--- src/rtl/store_narrow_buf.sv ---
// Store-side narrowing write buffer: byte/half/word lane replication, byte enables, DEPTH-entry FIFO to DM.
// Optional ALIGN_EXC_EN: drop misaligned/reserved stores and pulse align_err instead of queueing them.
module store_narrow_buf #(
    parameter int DEPTH = 4,
    parameter int CW    = 3
) (
    input  logic          clk,
    input  logic          reset,
    input  logic          st_valid,
    output logic          st_ready,
    input  logic [31:0]   st_addr,
    input  logic [31:0]   st_data,
    input  logic [1:0]    st_size,
    output logic          mem_valid,
    input  logic          mem_ready,
    output logic [31:0]   mem_addr,
    output logic [31:0]   mem_wdata,
    output logic [3:0]    mem_be,
    output logic [CW-1:0] count,
    output logic          align_err
);
    localparam int PW = $clog2(DEPTH);

    logic [31:0]   r_addr_mem  [DEPTH];
    logic [31:0]   r_wdata_mem [DEPTH];
    logic [3:0]    r_be_mem    [DEPTH];
    logic [PW-1:0] r_wr_ptr;
    logic [PW-1:0] r_rd_ptr;
    logic [CW-1:0] r_count;
    logic          r_align_err;

    logic [31:0] w_waddr;
    logic [31:0] w_wdata;
    logic [3:0]  w_be;
    logic        w_misalign;
    logic        w_full;
    logic        w_accept;
    logic        w_push;
    logic        w_pop;

    // Narrow the register value and replicate it so the enabled lanes carry the data.
    always_comb begin
        w_waddr = {st_addr[31:2], 2'b00};
        w_wdata = st_data;
        w_be    = 4'b1111;
        case (st_size)
            2'b00: begin
                w_wdata = {4{st_data[7:0]}};
                w_be    = 4'b0001 << st_addr[1:0];
            end
            2'b01: begin
                w_wdata = {2{st_data[15:0]}};
                w_be    = st_addr[1] ? 4'b1100 : 4'b0011;
            end
            default: begin
                w_wdata = st_data;
                w_be    = 4'b1111;
            end
        endcase
    end

`ifdef ALIGN_EXC_EN
    assign w_misalign = ((st_size == 2'b01) && st_addr[0])
                     || ((st_size == 2'b10) && (st_addr[1:0] != 2'b00))
                     || (st_size == 2'b11);
`else
    assign w_misalign = 1'b0;
`endif

    assign w_full    = (r_count == CW'(DEPTH));
    assign st_ready  = reset && !w_full;
    assign mem_valid = (r_count != '0);
    assign w_accept  = st_valid && st_ready;
    assign w_push    = w_accept && !w_misalign;
    assign w_pop     = mem_valid && mem_ready;

    // Storage is not reset: the pointers and count alone decide what is live.
    generate
        for (genvar gi = 0; gi < DEPTH; gi++) begin : g_entry
            always_ff @(posedge clk) begin
                if (w_push && (r_wr_ptr == PW'(gi))) begin
                    r_addr_mem[gi]  <= w_waddr;
                    r_wdata_mem[gi] <= w_wdata;
                    r_be_mem[gi]    <= w_be;
                end
            end
        end
    endgenerate

    always_ff @(posedge clk) begin
        if (!reset) begin
            r_wr_ptr    <= '0;
            r_rd_ptr    <= '0;
            r_count     <= '0;
            r_align_err <= 1'b0;
        end else begin
            if (w_push) begin
                r_wr_ptr <= r_wr_ptr + PW'(1);
            end
            if (w_pop) begin
                r_rd_ptr <= r_rd_ptr + PW'(1);
            end
            case ({w_push, w_pop})
                2'b10:   r_count <= r_count + CW'(1);
                2'b01:   r_count <= r_count - CW'(1);
                default: r_count <= r_count;
            endcase
            r_align_err <= w_accept && w_misalign;
        end
    end

    assign mem_addr  = mem_valid ? r_addr_mem[r_rd_ptr]  : 32'd0;
    assign mem_wdata = mem_valid ? r_wdata_mem[r_rd_ptr] : 32'd0;
    assign mem_be    = mem_valid ? r_be_mem[r_rd_ptr]    : 4'd0;
    assign count     = r_count;
    assign align_err = r_align_err;

endmodule

--- config.mk ---
export PLATFORM = asap7
export DESIGN_NAME = store_narrow_buf
export DESIGN_NICKNAME = d
export VERILOG_FILES = /design/src/rtl/store_narrow_buf.sv
export SDC_FILE = /design/constraint.sdc
export NUM_CORES = 1
export LEC_CHECK = 0
export ABC_AREA = 1
export BUFFER_PORTS_ARGS = -buffer_cell BUFx4_ASAP7_75t_R
export CAP_MARGIN = 0
export CORE_ASPECT_RATIO = 1.25
export CORE_MARGIN = 0.5
export CORE_UTILIZATION = 40
export CORNER = BC
export DETAILED_ROUTE_END_ITERATION = 6
export PLACE_DENSITY_LB_ADDON = 0.05
export REMOVE_ABC_BUFFERS = 1
export SLEW_MARGIN = 0
export SYNTH_ARGS = -nofsm -noshare
export SYNTH_HDL_FRONTEND = slang
export SYNTH_SLANG_ARGS = --single-unit
--- constraint.sdc ---
# times in ps, capacitances in fF
create_clock -name clk -period 240 [get_ports clk]
set_input_delay 12 -clock clk [delete_from_list [all_inputs] [get_ports clk]]
set_output_delay 12 -clock clk [all_outputs]
set_load 5 [all_outputs]
Word-level counts from Yosys, hierarchy flattened
Memory sizes are Yosys's and may differ from the RTL's. A register that Yosys moved wholly into a read port is not among the register bits.
Index checks and enable logic that the tools add are counted.
{ "word_totals": {"reg_bits": 7, "ram_bits": 264, "output_inout_bits": 74, "elab_cells": 87, "memories": 3} }
{ "mem_list": {"columns": ["memory", "words", "width", "rd", "rd_ports_with_merged_regs", "wr", "line_no", "rtl"], "rows": [
  ["r_wdata_mem", 4, 32, 1, 1, 1, "25", "logic [31:0] r_wdata_mem [DEPTH];"],
  ["r_addr_mem", 4, 30, 1, 1, 1, "24", "logic [31:0] r_addr_mem [DEPTH];"],
  ["r_be_mem", 4, 4, 1, 1, 1, "26", "logic [3:0] r_be_mem [DEPTH];"]
]} }
{ "op_classes": {"add_sub_neg": 4, "eq_ne": 7, "shift": 1, "n_mux": 48, "n_reduce_logical": 21} }
{ "op_table": {"columns": ["cell", "n"], "rows": [
  ["two-way mux 32 bit", 5],
  ["OR reduction 32 bit", 3],
  ["two-way mux 30 bit", 3],
  ["OR reduction 30 bit", 3],
  ["case mux 32 bit (2 select lines)", 1],
  ["two-way mux 2 bit", 15],
  ["two-way mux 4 bit", 5],
  ["two-way mux 1 bit", 17],
  ["OR reduction 4 bit", 3],
  ["case mux 4 bit (2 select lines)", 1],
  ["logical AND 1 bit", 7],
  ["equality test 2 x 1 -> 1 bit, second input constant", 3],
  ["equality test 2 bit, second input constant", 3],
  ["case mux 3 bit (2 select lines)", 1],
  ["adder 2 x 1 -> 2 bit, second input constant", 2],
  ["zero test 2 bit", 2],
  ["<< shifter 1 x 2 -> 4 bit, first input constant", 1],
  ["adder 3 x 1 -> 3 bit, second input constant", 1],
  ["equality test 3 bit, second input constant", 1],
  ["nonzero test 3 bit", 1],
  ["subtractor 3 x 1 -> 3 bit, second input constant", 1],
  ["nonzero test 2 bit", 1],
  ["zero test 1 bit", 1]
]} }

Longest topological paths before layout
Gate-level depths: netlist of run 1.
{ "logic_depth": {"depth_word": 11, "ltp_mapped": 9, "mapped_depth_nobuf": 7} }

Worst setup path after synthesis of run 1
No wires, ideal clock.
{ "synth_path": {"path_kind": "register to register", "startpoint": "reg r_count[0] (netlist: count[0])", "endpoint": "mem r_addr_mem[3][18] in the netlist's numbering", "setup_time_ps": 15.0, "t_arrival_ps": 186.1, "required_time_ps": 225.0, "slack_ps": 38.9, "path_stages_with_launch": 10, "synth_period_minus_slack_ps": 201.1, "path_cell_list": "DFFHQNx1 > NAND2x2 > OAI21x1 > NOR2x2 > NAND2x2 > NOR2x2 > BUFx4f > BUFx6f > NOR2x1 > AO21x2"} }
{ "synth_between": {"elab_chain_cells": 11, "word_cells_on_any_way": 27} }
{ "synth_lines": {"columns": ["element", "line_no", "rtl"], "rows": [
  ["start: declaration", "29", "logic [CW-1:0] r_count;"],
  ["start signal: assignment", "104", "2'b10: r_count <= r_count + CW'(1);"],
  ["start signal: assignment", "105", "2'b01: r_count <= r_count - CW'(1);"],
  ["start signal: assignment", "106", "default: r_count <= r_count;"],
  ["equality test 3 bit *", "70", "assign w_full = (r_count == CW'(DEPTH));"],
  ["zero test 1 bit *", "71", "assign st_ready = reset && !w_full;"],
  ["logical AND 1 bit *", "71", null],
  ["logical AND 1 bit *", "73", "assign w_accept = st_valid && st_ready;"],
  ["logical AND 1 bit", "81", "if (w_push && (r_wr_ptr == PW'(gi))) begin"],
  ["two-way mux 1 bit", "81", null],
  ["two-way mux 1 bit (not written as such)", "82", "r_addr_mem[gi] <= w_waddr;"],
  ["OR reduction 30 bit (no line)", null, null],
  ["two-way mux 2 bit (no line) or two-way mux 1 bit (tied branches) (3 in series)", null, null],
  ["end: declaration", "24", null]
]} }
Mark *: on every way between the ends. The rest lies on a longest branch, timed or not.

==> out/results.ini, run 1 <==
[sta]
slew_violations=0
rsz0062_at_grt=true
min_period_ps=248
layout_setup_ws_ps=-7.97
clock-skew-final_ps=4.46
slew_headroom_pct=76.4
hold_ws_ps=2.66
fin_setup_tns_ps=-218
finalHoldViolCount=0
setup_viol=59
worst_pin_slew_ps=75.5
fmax_mhz=4030
period_share_pct=103

[synthesis]
synth-async-reset-ratio_pct=0
synth_top_area_share_pct=45.1
ys_seq_elements=273
yosys-top-cells-area=DFFHQNx1 45%, AO21x1 27%, NOR2x1 14%
syn_area_per_cell_sq_um=0.131
ys_types=23
synth.yosys.seq_area_share_pct=45.1
syn_inst=1351
synth.most_common_cell=AO21x1
syn_area_sq_um=177
yosys-top-cells-count=541 x AO21x1, 276 x NOR2x1, 273 x DFFHQNx1
synth-main-ff-cell=DFFHQNx1
ys.warnings.count=1
synth_top_area_cell=DFFHQNx1

[clocking]
cts_tree=done
clock_path_buffers=3
clk_pin_slew_ps=14
numClockSinks=273
htreeDepth=1
clockRootBuffer=BUFx8
numCtsBuffers=16
clk_latency_ps=64

[layout]
stdcell_area_sq_um=223
final_util_pct=51.1
n_antenna_cell=0
regArea_sq_um=79.7
nFillCells=2289
fin_nets=1749
final_cells=1860
drive_above_1_share_pct=29.4
area_growth_pct=26.0
multiInputGateArea_sq_um=86.2

[floorplanning]
coreArea_sq_um=435
io_pins=144
die_h_um=24.5
design.die.area_sq_um=485
die_x_um=19.8
start_util_pct=40.6
rows=86

[detailed_routing]
initialDrtViolationCount=318
top_layer=M5
wl_m3_um=2100
wl_m2_um=1900
wl_per_cell_um=2.33
route.m4.wl_um=264
drc_errors=0
vias=13100
via_per_inst=7.02
first_pass_iters=4
wl_um=4330
ant_nets=0

[status]
outcome=finished with violations
failed_checks=setup timing

[global_route]
grt_pass1_vias=12100
grt_max_degree=67
grt_usage_pct=10.3
grt_pass1_wl_um=6340
gr-total-overflow=0

[worst_hold_path]
min_from=st_data[11]
hold_class=input pin to register

[place]
dp_hpwl_um=2430
place_inst=1597
gp_congestion=0.530
dp_worst_setup_slack_ps=24.3
place_area_sq_um=192
io_buffer_count=140

[setup_path]
cp-start-kind=register
path_buf_inv=4
cp_cell_sequence=BUFx6f > BUFx6f > BUFx10 > AO21x1 > AO21x1 > AOI21x1 > BUFx6f
crit_top_cell=BUFx6f
setup.worst_path.end_class=output port
rr_startpoint=count[1]
critPathMaxFanout=16
slowest_delay_ps=42
crit_type=register to output port
cp.required_ps=228
arrival_ps=236
cp_slowest_cell=DFFHQNx2
path_delay_family=buffers and inverters

[power]
power_mw=9.50
ir_worst_vdd_mv=11.2
p_leak_nw=142
power.density_mw_per_mm2=42700

[run]
maxCapViolCount=0

[repair_timing]
action,4_1_cts,5_1_grt
resized for setup,102,85
cloned,3,10
setup buffers,6,10
hold endpoints to repair,273,5
endpoints found under the setup margin,67,67
hold buffers,204,3
pin swaps,8,15
[cell type report]
| class | instances | share of cell area (%) |
|---|---|---|
| clock buffers | 26 | 2.96 |
| clock inverters | 1 | 0.0328 |
| inverters | 17 | 0.400 |
| multi-input cells | 946 | 38.7 |
| flip-flops and latches | 273 | 35.8 |
| well taps | 172 | 2.25 |
| tie cells | 3 | 0.0590 |
| repair buffers | 420 | 19.7 |
| repair inverters | 2 | 0.0524 |
[cell families (layout without fill, tap and decap cells)]
logic type | after synthesis | after routing | synth area share [%]
flops | 273 | 273 | 45.1
buf+inv | 131 | 466 | 6.24
simple gates | 312 | 312 | 15.7
xor+xnor | 1 | 1 | 0.0908
compound gates | 633 | 633 | 32.9
other cells | 1 | 3 | 0.0248
[sequential cells by signal, indices dropped and copies added (netlist names), named ones only]
name and cells:
r_rd_ptr 2, r_wr_ptr 2, r_addr_mem 120, r_wdata_mem 128, count 3, r_be_mem 16
[where the power goes]
part / switching [mW] / total (mW) / leakage, nW / internal [mW]
Sequential: 0.485 / 3.47 / 40.4 / 2.99
Clock: 0.620 / 1.38 / 6.46 / 0.757
Combinational: 2.19 / 4.65 / 95.2 / 2.46
[per-layer routing]
layer / vias up / global-route usage [%]
M7: - / 0
M4: 79 / 1.63
M1: 5234 / -
M3: 499 / 21.4
M2: 7249 / 25.4
M5: 0 / 1.33
M6: 0 / 0
[worst register-to-register path, stage by stage, from the launching register on]
cell,delay [ps]
DFFHQNx2,49
NAND2x2,13
BUFx3,16
OAI21x1,12
NOR2x2,18
NAND2x2,20
NOR2x2,17
BUFx24,25
NOR2x1,38
AO21x1,14
BUFx2,13
[cell usage in the layout, fill, tap and decap left out]
master	n
AOI21x1	68
AND2x2	19
BUFx10	3
NOR2x2	4
INVx3	1
NAND2x2	2
INVx5	2
AO21x1	541
OA21x2	2
BUFx12	2
BUFx6f	92
BUFx8	5
AO221x1	8
BUFx3	21
BUFx4f	10
INVx1	13
OAI21x1	4
AND3x1	1
BUFx12f	9
BUFx16f	17
NAND3x1	1
AO21x2	10
BUFx4	76
INVx2	4
NOR2x1	275
AND3x4	2
DFFHQNx2	3
TIELOx1	3
XOR2x2	1
BUFx24	3
BUFx2	208
NAND2x1	7
OR2x2	1
DFFHQNx1	270
[path summary, 6_finish.rpt]
| check | end | slack [ps] | cells after the start |
|---|---|---|---|
| setup / recovery | mem_wdata[17] | -8 | 7 |
| setup reg to reg | r_addr_mem[1][11] | -3 | 10 |
| hold / removal | r_wdata_mem[1][27] | 3 | 4 |
| hold reg to reg | r_addr_mem[1][5] | 49 | 2 |
Power figures use the tool's default switching activity.
==> run 2, diff against run 1 <==
--- a/config.mk
+++ b/config.mk
@@ -15,6 +15,7 @@
 export DETAILED_ROUTE_END_ITERATION = 6
 export PLACE_DENSITY_LB_ADDON = 0.05
 export REMOVE_ABC_BUFFERS = 1
+export SETUP_SLACK_MARGIN = 30.0
 export SLEW_MARGIN = 0
 export SYNTH_ARGS = -nofsm -noshare
 export SYNTH_HDL_FRONTEND = slang
==> run 2 against run 1 <==
Against the previous run: the flow still finishes with violations (setup timing); global-route usage is 0.25 points higher; final area increased by 11%; register-to-register slack improved by 8 ps; wire length grew 18%; clock skew grew 0.87 ps; via count up 7.2%; worst hold slack worse by 1.2 ps; maximum frequency down 2.0%; sequential power grew 4%; first-iteration DRC count down 0.31%; critical endpoint is now mem_wdata[31]; largest cell class unchanged.
==> out/results.ini, run 2 (synthesized netlist as in run 1, its figures left out) <==
[floorplanning]
die_x_um=19.8
rows=86
coreArea_sq_um=435
design.die.area_sq_um=485
die_h_um=24.5
io_pins=144
start_util_pct=40.6

[layout]
largest_reg_flops=128
layout_common_cells=541 x AO21x1, 269 x DFFHQNx1, 167 x BUFx2
fin_nets=1806
area_growth_pct=39.4
drive_above_1_share_pct=39.3
regMostFlops=r_wdata_mem
stdcell_area_sq_um=246
nFillCells=2231
final_util_pct=56.6
n_antenna_cell=0
final_common_cell=AO21x1
final_cells=1917
largestRegisters=r_wdata_mem: 128 flops, r_addr_mem: 120 flops, r_be_mem: 16 flops

[global_route]
grt_pass1_vias=12000
gr-total-overflow=0
grt_pass1_wl_um=6440
grt_usage_pct=10.5
grt_max_degree=67

[place]
dp_hpwl_um=2430
io_buffer_count=140
place_inst=1597
dp_worst_setup_slack_ps=24.3
place_area_sq_um=192
gp_congestion=0.530

[power]
pwr-share-comb_pct=50.1
p_leak_nw=174
power_mw=9.98
pwr-share-clk_pct=13.9
power.density_mw_per_mm2=40500
p_sw_share_pct=35.3
power.switching_mw=3.52
p_int_mw=6.46
ir_worst_vdd_mv=14.8
seqPwrFrac_pct=36.0

[setup_path]
cp.required_ps=228
arrival_ps=241
critPathMaxFanout=31
crit_type=register to output port
cp-start-kind=register
setup.worst_path.end_class=output port

[sta]
hold_ws_ps=1.46
period_share_pct=105
worst_pin_slew_ps=95.1
fin_setup_tns_ps=-391
slew_violations=0
setup_viol=65
min_period_ps=253
rsz0062_at_grt=true
finalHoldViolCount=0
layout_setup_ws_ps=-13.2
fmax_mhz=3950
clock-skew-final_ps=5.33
slew_headroom_pct=70.3

[detailed_routing]
vias=14000
route.m4.wl_um=384
wl_m3_um=2570
wl_per_cell_um=2.67
initialDrtViolationCount=317
ant_nets=0
drc_errors=0
wl_um=5110
wl_m2_um=2090
via_per_inst=7.31
first_pass_iters=4

[clocking]
clk_pin_slew_ps=17
cts_tree=done
numCtsBuffers=16
clock_path_buffers=3
numClockSinks=273
clk_latency_ps=65
clockRootBuffer=BUFx8
htreeDepth=1

[worst_hold_path]
hold_class=input pin to register

[status]
outcome=finished with violations
failed_checks=setup timing

[run]
maxCapViolCount=0

## run 2: cell types whose count changed in the layout (fill, tap and decap cells not counted), moves of 8 or more
| cell | previous run | this run |
|---|---|---|
| NOR2x1 | 275 | 145 |
| BUFx3 | 21 | 29 |
| BUFx6f | 92 | 128 |
| BUFx2 | 208 | 167 |
| NOR2x2 | 4 | 135 |
| BUFx12f | 9 | 49 |
## run 2: metal layers
layer | vias to the layer above | GRT usage [%] | part of all wire, %
M1 | 5359 | - | -
M2 | 7869 | 26.0 | 41
M3 | 700 | 22.0 | 50
M4 | 79 | 1.63 | 7.5
M5 | 0 | 1.32 | 1.2
M6 | 0 | 0 | 0
M7 | - | 0 | 0
## run 2: power groups by stage
| stage | Clock, mW | Sequential (mW) | Combinational, mW |
|---|---|---|---|
| final | 1.39 | 3.60 | 5.00 |
| after global routing | 1.44 | 3.64 | 5.17 |
| after CTS | 1.39 | 3.49 | 4.37 |
| after detailed placement | 0 | 3.53 | 3.90 |
| after global placement | 0 | 3.54 | 3.90 |
| after floorplan | 0 | 3.58 | 2.83 |
## run 2: final timing paths
check                     from                  to  slack [ps]  cells past startpoint
max                   register       mem_wdata[31]         -13                      5
min                st_data[26]  r_wdata_mem[3][26]           1                      4
max reg2reg           count[1]   r_addr_mem[1][17]           5                     11
min reg2reg  r_wdata_mem[0][5]   r_wdata_mem[0][5]          49                      2
## run 2: worst max-delay path: stages (launching register included)
cell      delay [ps]
DFFHQNx2          54
BUFx6f            21
AO21x1            27
AO21x1            17
AOI21x1           11
BUFx6f            18
## run 2: layout make-up
type,count,area (sq um),area share [%]
sequential,273,79.7,32.4
tap,172,5.02,2.04
timing repair buffer,472,58.8,23.9
multi-input combinational,952,95.0,38.6
clock inverter,1,0.0729,0.0296
timing repair inverter,1,0.0583,0.0237
clock buffer,26,6.58,2.67
inverter,17,0.904,0.367
tie,3,0.131,0.0533
## run 2: timing repair
| action | CTS | global route |
|---|---|---|
| gates cloned | 8 | 56 |
| pin swaps | 13 | 39 |
| setup buffers | 15 | 49 |
| hold buffers | 163 | 2 |
| endpoints found under the setup margin | 108 | 283 |
| hold endpoints to repair | 273 | 4 |
| resized for setup | 138 | 356 |
==> run 3, diff against run 2 <==
--- a/config.mk
+++ b/config.mk
@@ -16,6 +16,7 @@
 export PLACE_DENSITY_LB_ADDON = 0.05
 export REMOVE_ABC_BUFFERS = 1
 export SETUP_SLACK_MARGIN = 30.0
+export SKIP_LAST_GASP = 1
 export SLEW_MARGIN = 0
 export SYNTH_ARGS = -nofsm -noshare
 export SYNTH_HDL_FRONTEND = slang
==> run 3 against run 2 <==
Against the previous run: the flow finishes with violations (hold timing, setup timing); non-clock buffer count is 28 lower; sequential cell count stayed put; critical path type unchanged; cell count decreased by 1.6%; clock skew down 0.68 ps; worst hold slack got worse by 1.6 ps; global-route usage hardly changed; total power is 2.0% lower; die area unchanged; largest cell class unchanged; worst setup slack worse by 5.5 ps; maximum frequency down 2.1%.
==> out/results.ini, run 3 (synthesized netlist as in run 1, its figures left out) <==
[power]
power.switching_mw=3.45
p_sw_share_pct=35.2
pwr-share-clk_pct=14.2
pwr-share-comb_pct=49.5
ir_worst_vdd_mv=14.7
power.density_mw_per_mm2=41200
seqPwrFrac_pct=36.4
power_mw=9.78
p_int_mw=6.34
p_leak_nw=163

[floorplanning]
rows=86
die_x_um=19.8
coreArea_sq_um=435
die_h_um=24.5
start_util_pct=40.6
design.die.area_sq_um=485
io_pins=144

[sta]
min_period_ps=259
clock-skew-final_ps=4.65
finalHoldViolCount=1
fin_setup_tns_ps=-589
rsz0062_at_grt=true
layout_setup_ws_ps=-18.7
slew_headroom_pct=73.6
worst_pin_slew_ps=84.5
setup_viol=74
slew_violations=0
hold_ws_ps=-0.115
period_share_pct=108
fmax_mhz=3870

[clocking]
cts_tree=done
numCtsBuffers=16
clock_path_buffers=3
numClockSinks=273
clockRootBuffer=BUFx8
htreeDepth=1
clk_latency_ps=65
clk_pin_slew_ps=16

[layout]
final_common_cell=AO21x1
fin_nets=1775
drive_above_1_share_pct=35.9
n_antenna_cell=0
area_growth_pct=34.6
largest_reg_flops=128
largestRegisters=r_wdata_mem: 128 flops, r_addr_mem: 120 flops, r_be_mem: 16 flops
stdcell_area_sq_um=238
layout_common_cells=541 x AO21x1, 270 x DFFHQNx1, 182 x NOR2x1
final_cells=1886
final_util_pct=54.6
regMostFlops=r_wdata_mem

[global_route]
gr-total-overflow=0
grt_max_degree=67
grt_usage_pct=10.5
grt_pass1_wl_um=6430
grt_pass1_vias=12000

[detailed_routing]
vias=13700
initialDrtViolationCount=296
route.m4.wl_um=343
via_per_inst=7.29
first_pass_iters=4
ant_nets=0
wl_um=4920
wl_m2_um=2060
drc_errors=0
wl_m3_um=2460
wl_per_cell_um=2.61

[run]
maxCapViolCount=0

[setup_path]
cp.required_ps=228
crit_type=register to output port
critPathMaxFanout=35
crit_top_cell=AO21x1
cp-start-kind=register
cp_cell_sequence=BUFx10 > AO21x1 > AO21x1 > AOI21x1 > BUFx4
slowest_delay_ps=54
setup.worst_path.end_class=output port
arrival_ps=247
cp_slowest_cell=DFFHQNx2

[worst_hold_path]
hold_class=input pin to register

[place]
place_inst=1597
dp_hpwl_um=2430
place_area_sq_um=192
io_buffer_count=140
gp_congestion=0.530
dp_worst_setup_slack_ps=24.3

[status]
outcome=finished with violations
failed_checks=hold timing, setup timing

[run 3: cell type report]
type | count | area (sq um)
multi-input combinational | 950 | 92.3
tap | 172 | 5.02
clock inverter | 1 | 0.0729
fill | 2264 | 197
sequential | 273 | 79.7
timing repair buffer | 444 | 52.8
clock buffer | 26 | 6.58
tie | 3 | 0.131
inverter | 17 | 1.12
[run 3: timing repair]
item	in CTS	in global routing
hold buffers	163	2
endpoints found under the setup margin	108	291
pin swaps	9	44
endpoints found under the hold margin	273	3
setup buffers	15	36
gates cloned	8	38
resized for setup	57	296
[run 3: power groups by stage]
stage	Clock (mW)	Combinational, mW	Sequential (mW)
after CTS	1.39	4.21	3.49
after detailed placement	0	3.90	3.53
after floorplan	0	2.83	3.58
after global placement	0	3.90	3.54
final	1.38	4.84	3.56
after global routing	1.44	5.01	3.60
[run 3: final timing paths]
kind                     startpoint                  to  slack, ps  cells after the start
setup / recovery           register        mem_addr[22]        -19                      5
hold / removal          st_data[10]  r_wdata_mem[3][26]       -0.1                      4
setup reg to reg           count[0]   r_addr_mem[1][18]         -2                     13
hold reg to reg   r_addr_mem[0][22]   r_addr_mem[0][22]         49                      2
[run 3: routing by layer]
metal / track usage (%) / share of wire (%) / up-vias
M7: 0 / 0 / -
M6: 0 / 0 / 0
M5: 1.36 / 1.2 / 0
M4: 1.63 / 7.0 / 77
M3: 21.9 / 50 / 694
M2: 26.0 / 42 / 7682
M1: - / - / 5293
[run 3: critical path, delay by kind of cell, from the launching register on]
| family | cells | cell delay (ps) |
|---|---|---|
| compound gates | 3 | 54 |
| buf+inv | 2 | 50 |
| flops | 1 | 54 |
